--- config.mk ---
export PLATFORM = asap7
export DESIGN_NAME = hazard_stall_ctrl
export DESIGN_NICKNAME = d
export VERILOG_FILES = /design/src/rtl/pipe_pkg.sv /design/src/rtl/md_busy_timer.sv /design/src/rtl/hazard_stall_ctrl.sv
export SDC_FILE = /design/constraint.sdc
export NUM_CORES = 1
export LEC_CHECK = 0
export ABC_CLOCK_PERIOD_IN_PS = 305
export BUFFER_PORTS_ARGS = -buffer_cell BUFx3_ASAP7_75t_R
export CAP_MARGIN = 20
export CORE_MARGIN = 2
export CORE_UTILIZATION = 41
export CORNER = WC
export DETAILED_ROUTE_END_ITERATION = 10
export PLACE_DENSITY = 0.75
export SKIP_LAST_GASP = 1
export SLEW_MARGIN = 20
export SYNTH_ARGS = -nofsm -noshare
export SYNTH_HDL_FRONTEND = slang
export SYNTH_SLANG_ARGS = --single-unit
export TNS_END_PERCENT = 10
--- constraint.sdc ---
# times in ps, capacitances in fF
create_clock -name clk -period 305 [get_ports clk]
set_input_delay 15.25 -clock clk [delete_from_list [all_inputs] [get_ports clk]]
set_output_delay 15.25 -clock clk [all_outputs]
set_load 1 [all_outputs]
--- src/rtl/pipe_pkg.sv ---
// Shared pipeline definitions: register-index width, the zero register,
// default HI/LO latencies and the source-operand match helper.
package pipe_pkg;

    localparam int REG_W           = 5;
    localparam int MULT_CYCLES_DEF = 5;
    localparam int DIV_CYCLES_DEF  = 10;

    typedef logic [REG_W-1:0] reg_idx_t;

    localparam reg_idx_t ZERO_REG = '0;

    function automatic int max_int(input int a, input int b);
        return (a > b) ? a : b;
    endfunction

    // The zero register is never a real producer, so it can never match.
    function automatic logic src_match(
        input reg_idx_t prod,
        input reg_idx_t rs,
        input reg_idx_t rt,
        input logic     use_rs,
        input logic     use_rt
    );
        return (prod != ZERO_REG) &&
               ((use_rs && (prod == rs)) || (use_rt && (prod == rt)));
    endfunction

endpackage

--- src/rtl/md_busy_timer.sv ---
// HI/LO unit busy timer: counts down the mult/div latency, flags busy while
// counting and pulses done for one cycle once the count has expired.
module md_busy_timer
    import pipe_pkg::*;
#(
    parameter int MULT_CYCLES = MULT_CYCLES_DEF,
    parameter int DIV_CYCLES  = DIV_CYCLES_DEF
) (
    input  logic clk,
    input  logic rst_n,
    input  logic md_start,
    input  logic md_is_div,
    output logic md_busy,
    output logic md_done
);

    localparam int CNT_MAX = max_int(MULT_CYCLES, DIV_CYCLES);
    localparam int CNT_W   = $clog2(CNT_MAX + 1);

    logic [CNT_W-1:0] cnt_q, cnt_d;
    logic             busy_q, busy_d;
    logic             done_q, done_d;

    // A start while still counting is dropped; the running op keeps its timing.
    always_comb begin
        cnt_d = cnt_q;
        if (cnt_q != '0) begin
            cnt_d = cnt_q - CNT_W'(1);
        end else if (md_start) begin
            cnt_d = md_is_div ? CNT_W'(DIV_CYCLES) : CNT_W'(MULT_CYCLES);
        end
        busy_d = (cnt_d != '0);
        done_d = (cnt_q == CNT_W'(1));
    end

    always_ff @(posedge clk or negedge rst_n) begin
        if (!rst_n) begin
            cnt_q  <= '0;
            busy_q <= 1'b0;
            done_q <= 1'b0;
        end else begin
            cnt_q  <= cnt_d;
            busy_q <= busy_d;
            done_q <= done_d;
        end
    end

    assign md_busy = busy_q;
    assign md_done = done_q;

endmodule

--- src/rtl/hazard_stall_ctrl.sv ---
// Pipeline hazard detection and stall/flush generation with a HI/LO busy timer.
// Optional stall performance counter enabled by macro HAZARD_PERF_EN.
module hazard_stall_ctrl
    import pipe_pkg::*;
#(
    parameter int MULT_CYCLES = MULT_CYCLES_DEF,
    parameter int DIV_CYCLES  = DIV_CYCLES_DEF
) (
    input  logic             clk,
    input  logic             rst_n,
    input  logic             beq,
    input  logic             jr,
    input  logic [REG_W-1:0] rs_id,
    input  logic [REG_W-1:0] rt_id,
    input  logic             use_rs_id,
    input  logic             use_rt_id,
    input  logic             RegWrite_ex,
    input  logic             MemRead_ex,
    input  logic [REG_W-1:0] a3_ex,
    input  logic             MemRead_mem,
    input  logic [REG_W-1:0] a3_mem,
    input  logic             md_start_ex,
    input  logic             md_is_div_ex,
    input  logic             md_use_id,
    output logic             stall,
    output logic             flush_ex,
    output logic             md_busy,
    output logic             md_done
`ifdef HAZARD_PERF_EN
    ,
    output logic [31:0]      stall_cnt
`endif
);

    logic match_ex;
    logic match_mem;
    logic branch_id;
    logic load_use_hz;
    logic branch_alu_hz;
    logic branch_load_hz;
    logic md_hz;

    md_busy_timer #(
        .MULT_CYCLES (MULT_CYCLES),
        .DIV_CYCLES  (DIV_CYCLES)
    ) u_md_busy_timer (
        .clk       (clk),
        .rst_n     (rst_n),
        .md_start  (md_start_ex),
        .md_is_div (md_is_div_ex),
        .md_busy   (md_busy),
        .md_done   (md_done)
    );

    // Branches resolve in ID, so they also wait on EX ALU results and MEM loads.
    always_comb begin
        match_ex       = src_match(a3_ex,  rs_id, rt_id, use_rs_id, use_rt_id);
        match_mem      = src_match(a3_mem, rs_id, rt_id, use_rs_id, use_rt_id);
        branch_id      = beq || jr;
        load_use_hz    = MemRead_ex && match_ex;
        branch_alu_hz  = branch_id && RegWrite_ex && match_ex;
        branch_load_hz = branch_id && MemRead_mem && match_mem;
        md_hz          = md_use_id && (md_busy || md_start_ex);
        stall          = load_use_hz || branch_alu_hz || branch_load_hz || md_hz;
        flush_ex       = stall;
    end

`ifdef HAZARD_PERF_EN
    logic [31:0] stall_cnt_q, stall_cnt_d;

    always_comb begin
        stall_cnt_d = stall_cnt_q;
        if (stall && (stall_cnt_q != 32'hFFFF_FFFF)) begin
            stall_cnt_d = stall_cnt_q + 32'd1;
        end
    end

    always_ff @(posedge clk or negedge rst_n) begin
        if (!rst_n) begin
            stall_cnt_q <= '0;
        end else begin
            stall_cnt_q <= stall_cnt_d;
        end
    end

    assign stall_cnt = stall_cnt_q;
`endif

endmodule

==> key figures, run 1 <==
Timing
  • Fin Clk Skew: 2.991 ps
  • Setup TNS: 0 ps
  • F_max: between 3 and 4 GHz
  • Final Hold Fails: 0
  • Worst-Margin Slew: 53.16 ps
  • Tcrit/Tclk final: 95.24%
  • Fin Hold WS: 17.41 ps
  • Slew HR: 83.39%
  • Fin worst setup slack: 14.51 ps
  • Max Slew Vio Count: 0
  • Fin crit period: 290.5 ps
  • Setup violators final: 0
  • RSZ-0062 raised after global routing: no

Setup path
  • Crit path DAT: 332 ps
  • Crit-path max FO: 3
  • Critical path startpoint category: register
  • Worst Setup End Kind: register
  • Critical Path Max Stage Delay: 96 ps
  • Crit-path slowest cell: DFFASRHQNx1
  • Worst Path Buf+Inv: 0
  • CP required: 346 ps
  • Worst-path cell chain: AND3x1, NOR2x1, AO21x2, OR4x2
  • Critical path's top delay family: simple AND/OR/NAND/NOR gates
  • Kind of critical path: reg2reg

Power
  • NetSw: 0.00003996 W
  • Pwr Total: 0.0001206 W
  • Flop pwr share: 29.2%
  • Pleak: 146.1 nW
  • Switch share: about a third
  • Int Power: 0.00008049 W
  • Maximum vdd drop: 4331 µV
  • Logic pwr share: 59.4%
  • Power density over the cells: 8679 nW/µm²
  • Clock share of power: a little under an eighth

Clock network
  • Clock tree sinks: 6
  • Root buffer selected by CTS: BUFx2
  • Post-CTS setup buffers: 0
  • Insertion delay of the later-clocked pin in the worst-skew pair: 52 ps
  • Max Root-Sink Buffers: 2
  • CTS tree: done
  • Clock-pin slew on the worst setup and hold paths: 19 ps
  • H-tree Lvls: 1
  • CTS buffer count: 3

Yosys
  • Top-count cell post-synth: XNOR2x2
  • Post-synthesis adder-cell area fraction: 0%
  • Area leader, netlist: XNOR2x2
  • Synthesized area: 9.025 µm²
  • Synthesized area per cell: 0.1410 µm²
  • YS warnings: 1
  • Post-synthesis compound-gate area fraction: 17.29%
  • Largest family of logic cells by synthesized area: XOR/XNOR gates
  • Post-synthesis xor/xnor area fraction: 35.54%
  • Yosys top cell area share: 35.54%
  • Fraction of registers with async set/reset: 100.0%
  • Simple-gate share of the synthesized area: 18.26%
  • List of most frequent post-synthesis cells: XNOR2x2, DFFASRHQNx1, AND4x1, INVx1
  • Post-synthesis sequential area ratio: between 20% and 30%
  • Synth cell types: 21
  • Syn Inst Count: 64
  • Top FF cell, synth: DFFASRHQNx1
  • Synth area leaders: XNOR2x2, DFFASRHQNx1, AND4x1
  • Flops & latches, synth: 6

Placed design
  • Worst slack, placed: 20.48 ps
  • Post-DP HPWL: between 200 and 250 µm
  • Placed Instances: 139
  • GP Congestion: 0.4913
  • Port bufs: 35

Global route
  • Grt total ovfl: 0
  • Vias in the first global route: 820
  • Global-route wire length before repair: 401 µm
  • Total GRT Usage: 4.125%
  • Largest net degree at the start of global routing: 7

Drt
  • Overall routed net length: 243 µm
  • Highest metal used: M5
  • M3 WL: 97 µm
  • Remaining DRCs: 0
  • DRT iter0 DRCs: 3
  • DRT M2 WL: 91 µm
  • Antenna viol nets, final: 0
  • Vias: just over 800
  • DR WL M4: 32 µm
  • Vias per cell: ~5.6
  • DR WL/cell: 1.676 µm
  • Drt pass-1 iters: 2

Floorplan
  • Full die area: around 76 µm²
  • CORE AREA: 19.83 µm²
  • Die Y: 8.691 µm
  • Starting Density: 45.51%
  • IO Pins: 36
  • Cell row count: 16
  • Die X: 8.691 µm

Layout
  • Relative area change from synthesis to final layout: 53.96%
  • Number of antenna repair diodes: 0
  • # fillers: 117
  • Share of layout cells above drive strength 1: 69.03%
  • Final net count: 147
  • Final non-filler cell total: 145

Min path
  • HP Class: in2reg

Job
  • Max-cap viol count: 0

Status
  • Status: complete, no violations
per-layer routing:
layer,up-vias,track usage [%]
M1,318,-
M2,411,8.156
M3,62,6.712
M4,18,2.927
M5,0,2.802
M6,0,0
M7,-,0
state kept, by name, indices dropped and copies added, names as in the netlist:
signal and flops:
u_md_busy_timer.md_busy 1, u_md_busy_timer.cnt_q 4, u_md_busy_timer.md_done 1
final timing paths:
check                           slack, ps                      from                  endpoint  cells past startpoint
worst max-delay path                   15  u_md_busy_timer.cnt_q[2]   u_md_busy_timer.md_busy                      4
worst min-delay path                   17              md_is_div_ex  u_md_busy_timer.cnt_q[0]                      3
worst max register to register         15  u_md_busy_timer.cnt_q[2]   u_md_busy_timer.md_busy                      4
worst min register to register        139  u_md_busy_timer.cnt_q[0]   u_md_busy_timer.md_done                      3
max in group asynchronous             264                     rst_n   u_md_busy_timer.md_busy                      4
min in group asynchronous              24                     rst_n  u_md_busy_timer.cnt_q[2]                      4
tightest hold or removal path, stage by stage:
cell     delay (ps)
BUFx3            21
OAI21x1          16
OA21x2           39
logic make-up after synthesis:
kind of cell           count (synthesis)
other                                  1
flip-flops                             6
AO/OA/AOI/OAI                         14
XOR/XNOR                              20
buffers and inverters                  6
AND/OR/NAND/NOR                       17
per-stage QoR:
stage,utilization [%],instance area [µm²]
detailed placement,67.87,13.46
floorplan,-,9.244
CTS,69.71,13.82
global placement,67.87,13.46
global route,70.07,13.89
finish,70.07,13.89
area by class of cell:
cell class                 count  area (µm²)  area share, %
multi-input combinational     51       6.415          46.17
timing repair buffer          42       3.572          25.71
sequential                     6       2.274          16.37
tap                           32      0.9331          6.716
tie                            6      0.2624          1.889
clock buffer                   3      0.2187          1.574
inverter                       5      0.2187          1.574
power by group through the flow:
stage	clock network [W]	registers [W]	logic, W
finish	0.0000138	0.0000352	0.0000716
global route	0.0000154	0.0000357	0.0000747
CTS	0.0000141	0.0000353	0.0000716
detailed placement	0	0.0000353	0.0000710
global placement	0	0.0000351	0.0000699
floorplan	0	0.0000393	0.0000418
repair_timing:
action / CTS / global route
endpoints found under the hold margin: 6 / 3
gates resized for setup: 0 / 0
hold buffers: 2 / 1
layout by cell type, fill, tap and decap left out:
cell	netlist	routed
NAND2x1	2	2
OA21x2	4	4
TIEHIx1	1	6
AND3x1	2	2
AO32x1	1	1
AOI21x1	1	1
AO21x2	2	2
NOR2x1	1	1
OR4x2	1	1
OR5x1	2	2
AND2x2	4	4
DFFASRHQNx1	6	6
AO221x1	1	1
XNOR2x2	20	20
OA211x2	2	2
AO22x1	1	1
OAI21x1	1	1
AND4x1	5	5
BUFx2	1	10
INVx1	5	5
AO21x1	1	1
BUFx3	0	35
Note: power is estimated with default switching activity, not from simulation.
==> run 2, diff against run 1 <==
--- a/config.mk
+++ b/config.mk
@@ -9,13 +9,15 @@
 export BUFFER_PORTS_ARGS = -buffer_cell BUFx3_ASAP7_75t_R
 export CAP_MARGIN = 20
 export CORE_MARGIN = 2
-export CORE_UTILIZATION = 41
+export CORE_UTILIZATION = 42
 export CORNER = WC
 export DETAILED_ROUTE_END_ITERATION = 10
-export PLACE_DENSITY = 0.75
+export PLACE_DENSITY = 0.77
 export SKIP_LAST_GASP = 1
 export SLEW_MARGIN = 20
 export SYNTH_ARGS = -nofsm -noshare
 export SYNTH_HDL_FRONTEND = slang
+export SYNTH_HIERARCHICAL = 1
+export SYNTH_MINIMUM_KEEP_SIZE = 0
 export SYNTH_SLANG_ARGS = --single-unit
 export TNS_END_PERCENT = 10
==> key figures, run 2 <==
Clock network
  • CTS buffer count: 3
  • Max Root-Sink Buffers: 2
  • Hold buffer count at cts: 2
  • Root buffer selected by CTS: BUFx2
  • CTS tree: done
  • Clock-pin slew on the worst setup and hold paths: 19 ps
  • Post-CTS setup buffers: 0
  • Clock tree sinks: 6
  • H-tree Lvls: 1
  • Post-CTS Resized: 0
  • Insertion delay of the later-clocked pin in the worst-skew pair: 52 ps

Drt
  • Drt pass-1 iters: 4
  • Antenna viol nets, final: 0
  • DR WL/cell: 1.704 µm
  • Overall routed net length: about 240 µm
  • Vias: approximately 770
  • Vias per cell: 5.430
  • DRT iter0 DRCs: 11
  • Remaining DRCs: 0

Status
  • Status: complete, no violations

Timing
  • Max Slew Vio Count: 0
  • Setup violators final: 0
  • Fin Clk Skew: around 2.3 ps
  • Tcrit/Tclk final: 93.34%
  • Worst-Margin Slew: 94.37 ps
  • Setup TNS: 0 ps
  • Slew HR: 70.51%
  • F_max: 3.513 GHz
  • Fin crit period: 284.7 ps
  • RSZ-0062 raised after global routing: no
  • Final Hold Fails: 0

Global route
  • Grt total ovfl: 0
  • Vias in the first global route: 801
  • Largest net degree at the start of global routing: 7
  • Global-route wire length before repair: 374 µm
  • Total GRT Usage: 3.914%

Layout
  • Fin area: 13.73 µm²
  • Share of layout cells above drive strength 1: between 60% and 70%
  • Number of antenna repair diodes: 0
  • Final Util: 69.26%
  • Biggest register: u_md_busy_timer/cnt_q
  • Commonest non-fill, non-tap cell in the layout: BUFx3
  • Number of flip-flops in the largest register: 4
  • Multi-input gate area: 6.517 µm²
  • Final net count: 144
  • Relative area change from synthesis to final layout: 48.82%
  • # fillers: 108
  • Most frequent cells in the layout: BUFx3, XNOR2x2, BUFx2
  • Register area: 2.274 µm²

Setup path
  • Reg2reg setup slack: 41 ps
  • RR Endpoint: u_md_busy_timer/cnt_q[3]
  • Crit-path max FO: 2
  • Crit path DAT: 269 ps
  • Reg2Reg Depth: 3
  • Worst Setup End Kind: primary output
  • Kind of critical path: reg2out
  • R2r startpoint: u_md_busy_timer/cnt_q[1]
  • CP required: 290 ps
  • Critical path startpoint category: register

Yosys
  • Yosys top cell area share: 34.76%
  • YS warnings: 33
  • Synthesized area per cell: 0.1420 µm²
  • Syn Inst Count: 65
  • Top-count cell post-synth: XNOR2x2
  • Synth area leaders: XNOR2x2, DFFASRHQNx1, AND4x1
  • Synthesized area: 9.229 µm²
  • List of most frequent post-synthesis cells: XNOR2x2, DFFASRHQNx1
  • Post-synthesis sequential area ratio: 24.64%
  • Synth cell types: 21
  • Area leader, netlist: XNOR2x2
  • Top FF cell, synth: DFFASRHQNx1
  • Flops & latches, synth: 6
  • Fraction of registers with async set/reset: 100.0%

Placed design
  • Post-DP HPWL: 225.8 µm
  • GP Congestion: 0.4927
  • Port bufs: 35
  • DP Area: 13.30 µm²

Floorplan
  • Die Y: 8.687 µm
  • Starting Density: 46.54%
  • IO Pins: 36
  • CORE AREA: 19.83 µm²
  • Full die area: 75.46 µm²
  • Cell row count: 16
  • Die X: 8.687 µm

Power
  • Pleak: approximately 140 nW
  • Power density over the cells: 8465 nW/µm²
  • Maximum vdd drop: 4786 µV

Min path
  • Hold Startpoint: md_start_ex
  • HP Class: in2reg
  • Hold EP: u_md_busy_timer/md_busy
  • Hold Path Depth: 2

Job
  • Max-cap viol count: 0
-- run 2: cell count changes after synthesis, sizes merged --
cell,change
NAND2,+1
AO32,+1
BUF,+1
NOR2,+1
OR4,-1
INV,-1
AO21,+2
OA211,-1
AND4,-1
AO22,-1
-- run 2: final cells by class --
cell class / instances / share of cell area [%]
multi-input combinational: 52 / 47.45
sequential: 6 / 16.56
inverter: 4 / 1.274
tie: 6 / 1.911
timing repair buffer: 39 / 24.42
clock buffer: 3 / 1.592
tap: 32 / 6.794
-- run 2: worst max-delay path by stage --
| stage | startpoint | end | slack [ps] | cells past startpoint |
|---|---|---|---|---|
| after floorplan | u_md_busy_timer/cnt_q[1] | u_md_busy_timer/cnt_q[3] | 54 | 3 |
| after global placement | a3_mem[4] | flush_ex | 36 | 5 |
| after detailed placement | a3_mem[4] | stall | 34 | 5 |
| after CTS | u_md_busy_timer/md_busy | stall | 17 | 4 |
| after global routing | u_md_busy_timer/md_busy | stall | 9 | 4 |
| final | u_md_busy_timer/md_busy | stall | 20 | 4 |
-- run 2: cell families (layout without fill, tap and decap cells) --
family,after synthesis,after routing,share of synthesized area [%]
flops,6,6,24.64
other cells,1,6,0.4739
xor+xnor,20,20,34.76
buf+inv,6,46,4.265
simple gates,17,17,18.64
compound gates,15,15,17.22
-- run 2: critical path, cell delays in order (launching register included) --
cell and delay, ps:
DFFASRHQNx1 79, INVx1 20, OA21x2 37, AO221x1 50, BUFx3 31
-- run 2: through the flow --
| step | worst slack, ps | hold slack (ps) | instances | total power [W] |
|---|---|---|---|---|
| after floorplan | 53.80 | -13.00 | 70 | 0.00008583 |
| after global placement | 36.04 | 10.60 | 136 | 0.0001014 |
| after detailed placement | 34.08 | 10.65 | 136 | 0.0001032 |
| after CTS | 17.45 | 1.392 | 141 | 0.0001173 |
| after global routing | 9.367 | 0.05508 | 142 | 0.0001215 |
| final | 20.32 | 2.157 | 142 | 0.0001163 |
-- run 2: layer usage --
metal,up-vias,wire [µm],global-route usage [%],part of all wire (%)
M1,310,-,-,-
M5,0,26,3.287,11
M6,0,0,0,0
M4,25,29,2.342,12
M7,-,0,0,0
M2,384,73,6.209,30
M3,52,113,7.556,47
-- run 2: power by group --
| group | leakage (nW) | switching (W) | internal [W] |
|---|---|---|---|
| Clock | 2.83 | 0.00000613 | 0.00000774 |
| Combinational | 127 | 0.0000230 | 0.0000397 |
| Sequential | 13.7 | 0.00000947 | 0.0000301 |
==> run 3, diff against run 2 <==
--- a/config.mk
+++ b/config.mk
@@ -7,12 +7,13 @@
 export LEC_CHECK = 0
 export ABC_CLOCK_PERIOD_IN_PS = 305
 export BUFFER_PORTS_ARGS = -buffer_cell BUFx3_ASAP7_75t_R
-export CAP_MARGIN = 20
 export CORE_MARGIN = 2
 export CORE_UTILIZATION = 42
 export CORNER = WC
 export DETAILED_ROUTE_END_ITERATION = 10
+export GPL_TIMING_DRIVEN = 0
 export PLACE_DENSITY = 0.77
+export SETUP_SLACK_MARGIN = 10.0
 export SKIP_LAST_GASP = 1
 export SLEW_MARGIN = 20
 export SYNTH_ARGS = -nofsm -noshare
==> key figures, run 3 (synthesis results as in run 2) <==
Layout
  • Final non-filler cell total: 146
  • Number of antenna repair diodes: 0
  • Number of flip-flops in the largest register: 4
  • Most frequent cells in the layout: BUFx3, XNOR2x2, BUFx2
  • Final net count: between 100 and 150
  • Final Util: a little over 70%
  • Biggest register: u_md_busy_timer/cnt_q
  • Share of layout cells above drive strength 1: 67.54%
  • Relative area change from synthesis to final layout: 53.56%
  • Commonest non-fill, non-tap cell in the layout: BUFx3
  • Fin area: approximately 14 µm²

Setup path
  • Reg2reg setup slack: 42 ps
  • R2r startpoint: u_md_busy_timer/cnt_q[1]
  • Reg2Reg Depth: 3
  • RR Endpoint: u_md_busy_timer/cnt_q[3]
  • Kind of critical path: reg2out
  • Worst Setup End Kind: primary output
  • Crit-path max FO: 2
  • Critical path startpoint category: register
  • Crit path DAT: 294 ps
  • CP required: 290 ps

Placed design
  • Placed Instances: 137
  • GP Congestion: 0.4822
  • Post-DP HPWL: 218.1 µm
  • Port bufs: 35
  • DP Area: between 10 and 15 µm²

Power
  • NetSw: 0.00004000 W
  • Pleak: 150.8 nW
  • Int Power: 0.00008288 W
  • Flop pwr share: a little under a third
  • Clock share of power: roughly 11%
  • Maximum vdd drop: 5535 µV
  • Power density over the cells: between 8000 and 9000 nW/µm²
  • Logic pwr share: between 50% and 60%
  • Switch share: 32.51%

Drt
  • M3 WL: 104 µm
  • Vias: 786
  • Antenna viol nets, final: 0
  • DR WL/cell: 1.603 µm
  • Vias per cell: 5.384
  • DRT M2 WL: around 76 µm
  • DRT iter0 DRCs: 16
  • DR WL M4: 26 µm
  • Overall routed net length: 234 µm
  • Drt pass-1 iters: 2
  • Remaining DRCs: 0
  • Highest metal used: M5

Floorplan
  • Full die area: 75.46 µm²
  • Cell row count: 16
  • Die Y: ~8.7 µm
  • Starting Density: 46.54%
  • CORE AREA: 19.83 µm²
  • IO Pins: 36
  • Die X: 8.687 µm

Clock network
  • H-tree Lvls: 1
  • Clock-pin slew on the worst setup and hold paths: 20 ps
  • CTS tree: done
  • Max Root-Sink Buffers: 2
  • CTS buffer count: 3
  • Clock tree sinks: 6
  • Root buffer selected by CTS: BUFx2
  • Insertion delay of the later-clocked pin in the worst-skew pair: just over 50 ps

Timing
  • Final Hold Fails: 0
  • Max Slew Vio Count: 0
  • Slew HR: 69.48%
  • Fin Clk Skew: 2.459 ps
  • F_max: 3.235 GHz
  • Worst-Margin Slew: about 100 ps
  • Fin crit period: 309.1 ps
  • Tcrit/Tclk final: 101.4%
  • Fin worst setup slack: -4.122 ps
  • Setup violators final: 1
  • Fin Hold WS: 17.42 ps
  • RSZ-0062 raised after global routing: yes

Global route
  • Grt total ovfl: 0
  • Vias in the first global route: 821
  • Largest net degree at the start of global routing: 8
  • Global-route wire length before repair: 384 µm
  • Total GRT Usage: 3.905%

Min path
  • Hold Startpoint: md_is_div_ex
  • HP Class: in2reg
  • Hold Path Depth: 4
  • Hold EP: u_md_busy_timer/cnt_q[1]

Status
  • Status: finished with violations
  • Violated checks: negative setup slack

Job
  • Max-cap viol count: 0
run 3: cell count changes in the layout (fill, tap and decap cells not counted):
cell    previous run  this run
BUFx2              7         9
BUFx6f             0         2
run 3: critical path, stage by stage, from the launching register on:
cell and delay, ps:
DFFASRHQNx1 80, INVx1 18, OA21x2 37, AO221x1 51, BUFx3 32, BUFx6f 24
run 3: timing repair:
item	4_1_cts	5_1_grt
hold endpoints to repair	6	5
endpoints found under the setup margin	1	2
pin swaps	0	1
gates resized for setup	2	0
hold buffers	2	2
setup buffers	1	1
run 3: layer usage:
layer	vias to the layer above	GRT usage (%)
M3	50	7.195
M5	0	3.125
M1	318	-
M7	-	0
M2	395	7.136
M6	0	0
M4	23	1.863
run 3: per-stage QoR:
step           setup TNS [ps]  total power [W]  setup slack (ps)
2_1_floorplan               0       0.00008583             53.80
3_3_place_gp                0        0.0001043             8.911
3_5_place_dp                0        0.0001055             6.554
4_1_cts                -6.453        0.0001220            -6.453
5_1_grt                -15.78        0.0001286            -15.78
6_report               -4.122        0.0001230            -4.122
run 3: worst max-delay path by stage:
stage	to	cells after the start	start	slack [ps]
after floorplan	u_md_busy_timer/cnt_q[3]	3	u_md_busy_timer/cnt_q[1]	54
after global placement	stall	6	a3_mem[4]	9
after detailed placement	stall	6	a3_mem[4]	7
after CTS	stall	5	u_md_busy_timer/md_busy	-6
after global routing	stall	5	u_md_busy_timer/md_busy	-16
final	stall	5	u_md_busy_timer/md_busy	-4
run 3: cell type report:
cell class | count | area [µm²]
buffer | 2 | 0.2333
clock buffer | 3 | 0.2187
fill | 105 | 5.657
inverter | 4 | 0.1750
multi-input combinational | 52 | 6.517
sequential | 6 | 2.274
tap | 32 | 0.9331
tie | 6 | 0.2624
timing repair buffer | 41 | 3.558
run 3: power by group through the flow:
stage | Sequential (W) | Combinational, W | Clock, W
final | 0.0000375 | 0.0000715 | 0.0000141
after global routing | 0.0000381 | 0.0000752 | 0.0000153
after CTS | 0.0000376 | 0.0000703 | 0.0000142
after detailed placement | 0.0000379 | 0.0000676 | 0
after global placement | 0.0000375 | 0.0000668 | 0
after floorplan | 0.0000369 | 0.0000489 | 0
